===== config.mk =====
export PLATFORM = ihp-sg13g2
export DESIGN_NAME = mem_stage_ctrl
export DESIGN_NICKNAME = d
export VERILOG_FILES = /design/src/rtl/mem_stage_ctrl.sv
export SDC_FILE = /design/constraint.sdc
export NUM_CORES = 1
export LEC_CHECK = 0
export BUFFER_PORTS_ARGS = -buffer_cell sg13g2_buf_2
export CORE_MARGIN = 24
export CORE_UTILIZATION = 36
export CTS_CLUSTER_DIAMETER = 100
export DETAILED_ROUTE_END_ITERATION = 12
export PLACE_DENSITY = 0.57
export SYNTH_ARGS = -nofsm -noshare
export SYNTH_HDL_FRONTEND = slang
export SYNTH_SLANG_ARGS = --single-unit

===== constraint.sdc =====
create_clock -name clk_i -period 2.6 [get_ports clk_i]
set_clock_uncertainty 0.2 [all_clocks]
set_input_delay 0.26 -clock clk_i [delete_from_list [all_inputs] [get_ports clk_i]]
set_output_delay 0.26 -clock clk_i [all_outputs]
set_load 0.03 [all_outputs]

===== src/rtl/mem_stage_ctrl.sv =====
`default_nettype none
// ============================================================================
// Module      : mem_stage_ctrl
// Description : Memory-stage access controller. Issues loads and stores from
//               the EX/MEM pipeline register to a multi-cycle backing memory
//               over a req/ack handshake, formats store byte lanes, aligns and
//               extends load data, stalls the pipeline while the access is
//               outstanding, and flags misaligned accesses and bus timeouts.
// Revision    : 1.0 - initial release
// ============================================================================
module mem_stage_ctrl #(
  parameter int ADDRESS_WIDTH  = 32,
  parameter int DATA_WIDTH     = 32,
  parameter int TIMEOUT_CYCLES = 255
) (
  input  logic                     clk_i,
  input  logic                     rst_i,
  input  logic [ADDRESS_WIDTH-1:0] alu_resultM_i,
  input  logic [DATA_WIDTH-1:0]    write_dataM_i,
  input  logic                     mem_writeM_i,
  input  logic [1:0]               result_srcM_i,
  input  logic [2:0]               funct3M_i,
  output logic [DATA_WIDTH-1:0]    read_dataM_o,
  output logic                     stall_o,
  output logic                     misaligned_o,
  output logic                     bus_err_o,
  output logic                     mem_req_o,
  output logic                     mem_we_o,
  output logic [ADDRESS_WIDTH-1:0] mem_addr_o,
  output logic [DATA_WIDTH-1:0]    mem_wdata_o,
  output logic [3:0]               mem_wstrb_o,
  input  logic                     mem_ack_i,
  input  logic [DATA_WIDTH-1:0]    mem_rdata_i
);

  // Counter only needs to reach TIMEOUT_CYCLES-1.
  localparam int CNT_WIDTH = (TIMEOUT_CYCLES > 2) ? $clog2(TIMEOUT_CYCLES) : 1;
  localparam logic [CNT_WIDTH-1:0] CNT_LAST = CNT_WIDTH'(TIMEOUT_CYCLES - 1);

  typedef enum logic [1:0] {
    IDLE = 2'd0,
    BUSY = 2'd1,
    DONE = 2'd2
  } state_t;

  state_t               state;
  logic [CNT_WIDTH-1:0] busy_cnt;

  // Load formatting context captured when the access is accepted.
  logic [1:0] lane_off;
  logic       ld_byte;
  logic       ld_half;
  logic       ld_signed;

  // Decoded view of the current M-stage instruction.
  logic                  access;
  logic                  is_store;
  logic                  size_byte;
  logic                  size_half;
  logic                  size_word;
  logic [1:0]            offset;
  logic                  misaligned;
  logic [DATA_WIDTH-1:0] fmt_wdata;
  logic [3:0]            fmt_wstrb;

  // Load data path out of the memory word.
  logic [DATA_WIDTH-1:0] lane_data;
  logic [DATA_WIDTH-1:0] fmt_rdata;

  // Decode the M-stage control into size, alignment and store lane formatting.
  always_comb begin
    access     = mem_writeM_i | (result_srcM_i == 2'b01);
    is_store   = mem_writeM_i;
    size_byte  = (funct3M_i[1:0] == 2'b00);
    size_half  = (funct3M_i[1:0] == 2'b01);
    // 010 and the unsupported 011/110/111 encodings all behave as words.
    size_word  = ~size_byte & ~size_half;
    offset     = alu_resultM_i[1:0];
    misaligned = (size_half & offset[0]) | (size_word & (offset != 2'b00));
    fmt_wdata  = write_dataM_i;
    fmt_wstrb  = 4'b1111;
    if (size_byte) begin
      fmt_wdata = {4{write_dataM_i[7:0]}};
      fmt_wstrb = 4'b0001 << offset;
    end else if (size_half) begin
      fmt_wdata = {2{write_dataM_i[15:0]}};
      fmt_wstrb = offset[1] ? 4'b1100 : 4'b0011;
    end
  end

  // Pick the addressed lane of the returned word and extend it to full width.
  always_comb begin
    lane_data = mem_rdata_i >> {lane_off, 3'b000};
    fmt_rdata = mem_rdata_i;
    if (ld_byte) begin
      fmt_rdata = {{24{ld_signed & lane_data[7]}}, lane_data[7:0]};
    end else if (ld_half) begin
      fmt_rdata = {{16{ld_signed & lane_data[15]}}, lane_data[15:0]};
    end
  end

  // The pipeline is held while an aligned access is being launched or is in flight.
  always_comb begin
    stall_o = 1'b0;
    case (state)
      IDLE:    stall_o = access & ~misaligned;
      BUSY:    stall_o = 1'b1;
      default: stall_o = 1'b0;
    endcase
  end

  // Access sequencer: launch, wait for ack or timeout, then release the pipeline.
  always_ff @(posedge clk_i) begin
    if (rst_i) begin
      state        <= IDLE;
      busy_cnt     <= '0;
      mem_req_o    <= 1'b0;
      mem_we_o     <= 1'b0;
      mem_addr_o   <= '0;
      mem_wdata_o  <= '0;
      mem_wstrb_o  <= 4'b0000;
      read_dataM_o <= '0;
      misaligned_o <= 1'b0;
      bus_err_o    <= 1'b0;
      lane_off     <= 2'b00;
      ld_byte      <= 1'b0;
      ld_half      <= 1'b0;
      ld_signed    <= 1'b0;
    end else begin
      misaligned_o <= 1'b0;
      bus_err_o    <= 1'b0;
      case (state)
        IDLE: begin
          if (access) begin
            if (misaligned) begin
              // Dropped without touching memory; the pipeline is not held.
              misaligned_o <= 1'b1;
              read_dataM_o <= '0;
            end else begin
              mem_req_o   <= 1'b1;
              mem_we_o    <= is_store;
              mem_addr_o  <= {alu_resultM_i[ADDRESS_WIDTH-1:2], 2'b00};
              mem_wdata_o <= fmt_wdata;
              mem_wstrb_o <= fmt_wstrb;
              lane_off    <= offset;
              ld_byte     <= size_byte;
              ld_half     <= size_half;
              ld_signed   <= ~funct3M_i[2];
              busy_cnt    <= '0;
              state       <= BUSY;
            end
          end
        end
        BUSY: begin
          if (mem_ack_i) begin
            // Ack takes priority over a coincident timeout.
            mem_req_o    <= 1'b0;
            read_dataM_o <= mem_we_o ? '0 : fmt_rdata;
            state        <= DONE;
          end else if (busy_cnt == CNT_LAST) begin
            mem_req_o    <= 1'b0;
            read_dataM_o <= '0;
            bus_err_o    <= 1'b1;
            state        <= DONE;
          end else begin
            busy_cnt <= busy_cnt + 1'b1;
          end
        end
        DONE: begin
          // The access still visible here is the one just completed.
          state <= IDLE;
        end
        default: begin
          state     <= IDLE;
          mem_req_o <= 1'b0;
        end
      endcase
    end
  end

endmodule
`default_nettype wire


==> results by group, run 1 <==
Setup path
  – Worst Path Arrival: 1660 ps
  – Worst setup path class: input pin to output pin
  – Critical path data required time: around 2100 ps
  – CP max FO: 8
  – Worst setup EP type: output pin
  – Critical Path Start Type: input pin

Route
  – Vias per inst: 5.01
  – Final wirelength: 30300 um
  – Wl on Metal2: around 16000 um
  – Via Count: 5991
  – DRC viols: 0
  – Detailed Route Iter0 Violations: 205
  – Wire per inst: 25.4 um
  – Metal3 Routed Length: 13900 um
  – Metal4 wire len: 378 um
  – Antenna viol nets, final: 0
  – Pre-Repair DR Iteration Count: 4

Logic synthesis
  – Register area share after synthesis: 51.2%
  – Synth top area cells: dfrbpq_1 (51%), nand2_1 (8.8%), a21oi_1 (7.2%)
  – Most instantiated library cell after synthesis: nand2_1
  – Yosys cell types: 30
  – Synth Cell Area: 11200 um^2
  – #FFs+latches synth: 117
  – Yosys top cell by area: dfrbpq_1
  – Mapped Avg Cell Area: about 16 um^2
  – Synth Instances: approximately 710
  – Ys Warns: 1
  – Post-synth top area share: 51.2%
  – Prevailing post-synth register cell: dfrbpq_1
  – Leading cell types by count after synthesis: nand2_1 (135), dfrbpq_1 (117), a21oi_1 (89)

Placement
  – HPWL Detailed: 23300 um
  – Routability Congestion: 0.594
  – Inst Count DP: 1046
  – Port bufs: between 200 and 250
  – Place WS: 617 ps

Pwr
  – Power density cells: between 300 and 400 nW/um^2
  – Worst VDD drop: roughly 0.019 V
  – Tot Pwr: 5800 uW
  – Leakage power: 0.938 uW

Floorplanning
  – IO Count: 210
  – Row cnt: between 40 and 50
  – Core region area: around 30000 um^2
  – Starting density of the core: 37.3%
  – Die width: 224 um
  – Die area: 50300 um^2
  – Die Y: 224 um
  – Tap cells: 0

Finish
  – Number of diodes: 0
  – Fill count: 1716
  – Multi-input logic area: 4580 um^2
  – Layout cell share with drive strength beyond 1: between 20 and 25%
  – Layout Cells excl Fill: 1195
  – Area grow syn2layout: 49.8%
  – Register Area: roughly 5700 um^2
  – Nets@finish: 1291

Clock tree
  – H-tree Lvls: 5
  – CTS Buffer Depth: 3
  – Clock latency at the later pin of the worst-skew pair: 360 ps
  – CTS root buf: buf_8
  – Clock Sinks: 117
  – Clock-pin transition on the worst setup and hold timing paths: 20 ps
  – CTS tree: built
  – Post-cts sizing count: 0
  – Cts bufs inserted: between 40 and 50
  – Setup bufs post-CTS: 0

Timing
  – Slew @ Worst Pin: 626 ps
  – Fmax: between 400 and 500 MHz
  – Final hold slack: 11.2 ps
  – Setup WS post-layout: around 480 ps
  – Final cycle utilization of the critical path: 81.7%
  – Final hold violations: 0
  – Max_slew headroom: 75.0%
  – Endpoints failing setup: 0
  – Slew Limit Fails: 0
  – Pins over their fanout limit: 1
  – Setup tns final: 0 ps
  – Post-route minimum period: 2120 ps
  – RSZ-0062 raised after global routing: no

GRT
  – First-pass GRT wire length: around 46000 um
  – Initial antenna violation count: 0
  – Gr usage total: 7.97%
  – Largest net degree at the start of global routing: 17
  – Vias in the first global route: 6547
  – Grt total ovfl: 0

Min path
  – Worst hold path type: input pin to flop

Outcome
  – Status: finished, violations left
  – Failing checks: fanout limit

Job
  – Max Cap Viol: 0
metrics by stage:
step | utilization (%) | area, um^2
finish | 55.9 | 16800
global route | 55.9 | 16800
floorplan | - | 12000
CTS | 55.9 | 16800
global placement | 45.8 | 13700
detailed placement | 45.8 | 13700
sequential cells by signal (all words and copies together) (netlist names):
signal	count
mem_wdata_o	32
lane_off	2
mem_we_o	1
bus_err_o	1
mem_addr_o	30
read_dataM_o	32
state	2
ld_byte	1
misaligned_o	1
ld_half	1
ld_signed	1
mem_req_o	1
busy_cnt	8
mem_wstrb_o	4
area by class of cell:
type	count	area share, %
timing repair buffer	362	22.8
sequential	117	34.2
tie	119	5.15
clock inverter	11	0.357
clock buffer	49	8.98
multi-input combinational	501	27.4
inverter	36	1.17
cells by family after synthesis:
logic type,synth area share [%]
compound gates,13.3
xor+xnor,0.130
buf+inv,7.64
flops,51.2
mux,4.54
other cells,0.130
simple gates,23.0
final timing paths:
path | slack (ps) | endpoint | start | cells past startpoint
max | 480 | stall_o | alu_resultM_i[0] | 8
min | 10 | read_dataM_o[7]$_SDFFE_PP0P_ | mem_rdata_i[7] | 4
max reg2reg | 640 | mem_wdata_o[30]$_SDFFE_PP0P_ | state[0]$_SDFFE_PP0P_ | 8
min reg2reg | 80 | read_dataM_o[6]$_SDFFE_PP0P_ | read_dataM_o[6]$_SDFFE_PP0P_ | 2
cells in the final DEF, fill, tap and decap left out, types with 29 or more instances in the layout:
master,count
nand2_1,135
inv_1,47
buf_8,33
dfrbpq_1,117
buf_2,210
o21ai_1,40
nand2b_1,29
dlygate4sd3_1,89
buf_1,63
tiehi,117
nor2_1,54
a21oi_1,89
report_power, final:
part	total, uW	internal (uW)	switching [uW]
logic	641	287	355
clock network	2550	1830	716
registers	2610	2570	37.9
per-layer routing:
layer | track usage, % | vias up | share of wire [%]
Metal3 | 13.1 | 62 | 46
Metal4 | 0 | 0 | 1.2
Metal1 | - | 3282 | -
Metal5 | 0 | - | 0
Metal2 | 19.4 | 2647 | 53
critical path, stage by stage:
cell and delay, ps:
dlygate4sd3_1 380, buf_2 120, o21ai_1 100, and3_1 220, nand2b_1 210, buf_1 200
nand2_1 60, buf_2 120
timing repair:
item / 4_1_cts / 5_1_grt
hold buffers: 89 / 0
hold endpoints to repair: 84 / 0
endpoints found under the setup margin: 0 / 0
Power figures use the tool's default switching activity.
==> inputs of run 2 (changes only) <==
Settings changed: PLACE_DENSITY 0.57 to 0.6.
Clock period 2.6 ns to 1.85 ns, I/O delays scaled along.
==> results by group, run 2 (synthesis gave the netlist of run 1 again) <==
Outcome
  – Status: finished, violations left (unchanged)
  – Failing checks: fanout limit (unchanged)

Route
  – Pre-Repair DR Iteration Count: 4 (unchanged)
  – Via Count: 6242 (was 5991)
  – Antenna viol nets, final: 0 (unchanged)
  – Final wirelength: 31200 um (was 30300 um)
  – Vias per inst: 5.09 (was 5.01)
  – Detailed Route Iter0 Violations: 252 (was 205)
  – Wire per inst: 25.4 um (about the same)
  – DRC viols: 0 (unchanged)

Floorplanning
  – Row cnt: 45 (unchanged)
  – Core region area: 30000 um^2 (unchanged)
  – Die width: 224 um (unchanged)
  – Die area: 50300 um^2 (unchanged)
  – IO Count: 210 (unchanged)
  – Starting density of the core: 37.3% (unchanged)
  – Tap cells: 0 (unchanged)
  – Die Y: 224 um (unchanged)

Placement
  – Port bufs: 207 (unchanged)
  – HPWL Detailed: 23200 um (was 23300 um)
  – Routability Congestion: 0.589 (was 0.594)

Setup path
  – Worst path max stage delay: 360 ps (was 380 ps)
  – CP max FO: 7 (was 8)
  – Worst setup EP type: output pin (unchanged)
  – Crit-path leading delay family: buffers and inverters (unchanged)
  – Worst Path Arrival: 1390 ps (was 1660 ps)
  – Slowest CP cell: dlygate4sd3_1 (unchanged)
  – Reg2reg start: lane_off[0]$_SDFFE_PP0P_ (was state[0]$_SDFFE_PP0P_)
  – Crit. Startpoint: funct3M_i[1] (was alu_resultM_i[0])
  – Worst-path cell chain: dlygate4sd3_1, buf_2, o21ai_1, and3_2, nand2b_1, buf_2, nand2_1, buf_2 (was dlygate4sd3_1, buf_2, o21ai_1, and3_1, nand2b_1, buf_1, nand2_1, buf_2)
  – Worst setup path class: input pin to output pin (unchanged)
  – Most frequent CP cell: buf_2 (unchanged)
  – Buf/Inv on CP: 4 (unchanged)
  – Critical path data required time: 1460 ps (was 2140 ps)
  – Critical Path Start Type: input pin (unchanged)

Clock tree
  – CTS Buffer Depth: 3 (unchanged)
  – Cts bufs inserted: 49 (unchanged)
  – Clock Sinks: 117 (unchanged)
  – H-tree Lvls: 5 (unchanged)
  – CTS root buf: buf_8 (unchanged)
  – Clock-pin transition on the worst setup and hold timing paths: 20 ps (about the same)
  – Clock latency at the later pin of the worst-skew pair: 360 ps (about the same)
  – CTS tree: built (unchanged)

Finish
  – Nets@finish: 1323 (was 1291)
  – Layout cell share with drive strength beyond 1: 21.9% (was 21.8%)
  – Biggest regs: mem_wdata_o: 32 flops, read_dataM_o: 32 flops, mem_addr_o: 30 flops (unchanged)
  – Commonest cells after routing, fill and taps aside: buf_2 (213), nand2_1 (135), dfrbpq_1 (117), tiehi (117), dlygate4sd3_1 (113) (was buf_2 (210), nand2_1 (135), dfrbpq_1 (117), tiehi (117))
  – Most common cell after layout, fill and taps aside: buf_2 (unchanged)
  – Area grow syn2layout: 54.1% (was 49.8%)
  – Fill count: 1628 (was 1716)
  – Number of diodes: 0 (unchanged)

Pwr
  – Tot Pwr: 8190 uW (was 5800 uW)
  – Internal power: 6630 uW (was 4690 uW)
  – Power density cells: 475 nW/um^2 (was 346 nW/um^2)
  – Net Sw Frac: 19.1% (about the same)
  – Comb power frac: 11.6% (was 11.1%)
  – Leakage power: 0.930 uW (was 0.938 uW)
  – Flop pwr share: 44.7% (was 45.0%)
  – P_sw: 1570 uW (was 1110 uW)
  – Clock share of power: 43.7% (was 44.0%)
  – Worst VDD drop: 0.0209 V (was 0.0188 V)

Timing
  – Slew Limit Fails: 0 (unchanged)
  – Final hold violations: 0 (unchanged)
  – Pins over their fanout limit: 1 (unchanged)
  – Final cycle utilization of the critical path: 95.8%
  – Fmax: 565 MHz
  – Slew @ Worst Pin: 317 ps (was 626 ps)
  – Max_slew headroom: 87.3% (was 75.0%)
  – Setup tns final: 0 ps (unchanged)
  – RSZ-0062 raised after global routing: no (unchanged)
  – Endpoints failing setup: 0 (unchanged)
  – Post-route minimum period: 1770 ps

GRT
  – Grt total ovfl: 0 (unchanged)
  – Largest net degree at the start of global routing: 17 (unchanged)
  – Vias in the first global route: 6586 (was 6547)
  – Gr usage total: 8.11% (was 7.97%)
  – First-pass GRT wire length: 46600 um (was 46000 um)
  – Initial antenna violation count: 0 (unchanged)

Min path
  – Min-Delay Startpoint: mem_rdata_i[9] (was mem_rdata_i[7])
  – Worst hold path type: input pin to flop (unchanged)

Job
  – Max Cap Viol: 0 (unchanged)
==> run 2: cell count changes in the layout (fill, tap and decap cells not counted) <==
cell,delta
and3_2,+1
dlygate4sd3_1,+24
buf_1,+2
and3_1,-1
nor2b_2,+1
buf_4,+3
buf_2,+3
nor2b_1,-1
==> run 2: timing repair <==
action | 4_1_cts | 5_1_grt
endpoints found under the hold margin | 104 | 0
setup buffers | 1 | 4
hold buffers | 113 | 0
setup endpoints to repair | 1 | 3
pin swaps | 0 | 3
gates resized for setup | 0 | 3
==> run 2: final cells by class <==
| cell class | count | area, um^2 | area share, % |
|---|---|---|---|
| tie | 119 | 864 | 5.01 |
| clock inverter | 11 | 59.9 | 0.347 |
| timing repair buffer | 394 | 4290 | 24.9 |
| inverter | 36 | 196 | 1.14 |
| multi-input combinational | 501 | 4590 | 26.6 |
| clock buffer | 49 | 1500 | 8.73 |
| sequential | 117 | 5730 | 33.3 |
==> run 2: path summary, 6_finish.rpt <==
check | end | slack (ps) | depth (start not counted)
max | stall_o | 80 | 8
min | read_dataM_o[9]$_SDFFE_PP0P_ | 30 | 6
max reg2reg | read_dataM_o[1]$_SDFFE_PP0P_ | 100 | 8
min reg2reg | mem_addr_o[25]$_SDFFE_PP0P_ | 90 | 2
==> run 2: layer usage <==
layer | track usage [%] | routed length [um]
Metal5 | 0 | 0
Metal4 | 0.181 | 846
Metal3 | 13.2 | 14000
Metal2 | 19.8 | 16400
==> run 2: power by group through the flow <==
stage | Clock [uW] | Sequential, uW | Combinational [uW]
CTS | 3630 | 3660 | 941
global placement | 0 | 3690 | 782
detailed placement | 0 | 3690 | 785
finish | 3580 | 3660 | 953
global route | 3770 | 3670 | 1040
floorplan | 0 | 3790 | 408
==> run 2: tightest hold or removal path: cells and delay by family <==
| kind | cells | cell delay [ps] |
|---|---|---|
| and+or+nand+nor | 1 | 50 |
| buffers and inverters | 2 | 110 |
| AOI/OAI and AO/OA | 3 | 210 |
==> run 2: stage by stage <==
stage / instances / setup WS, ps / area [um^2] / hold WS (ps) / utilization (%)
after floorplan: 830 / 508 / 12000 / 86.9 / -
after global placement: 1049 / 153 / 13800 / 78.1 / 46.0
after detailed placement: 1049 / 132 / 13800 / 83.5 / 46.0
after CTS: 1223 / 28.6 / 17200 / 3.79 / 57.4
after global routing: 1227 / 0.584 / 17200 / 10.9 / 57.5
final: 1227 / 78.6 / 17200 / 32.0 / 57.5
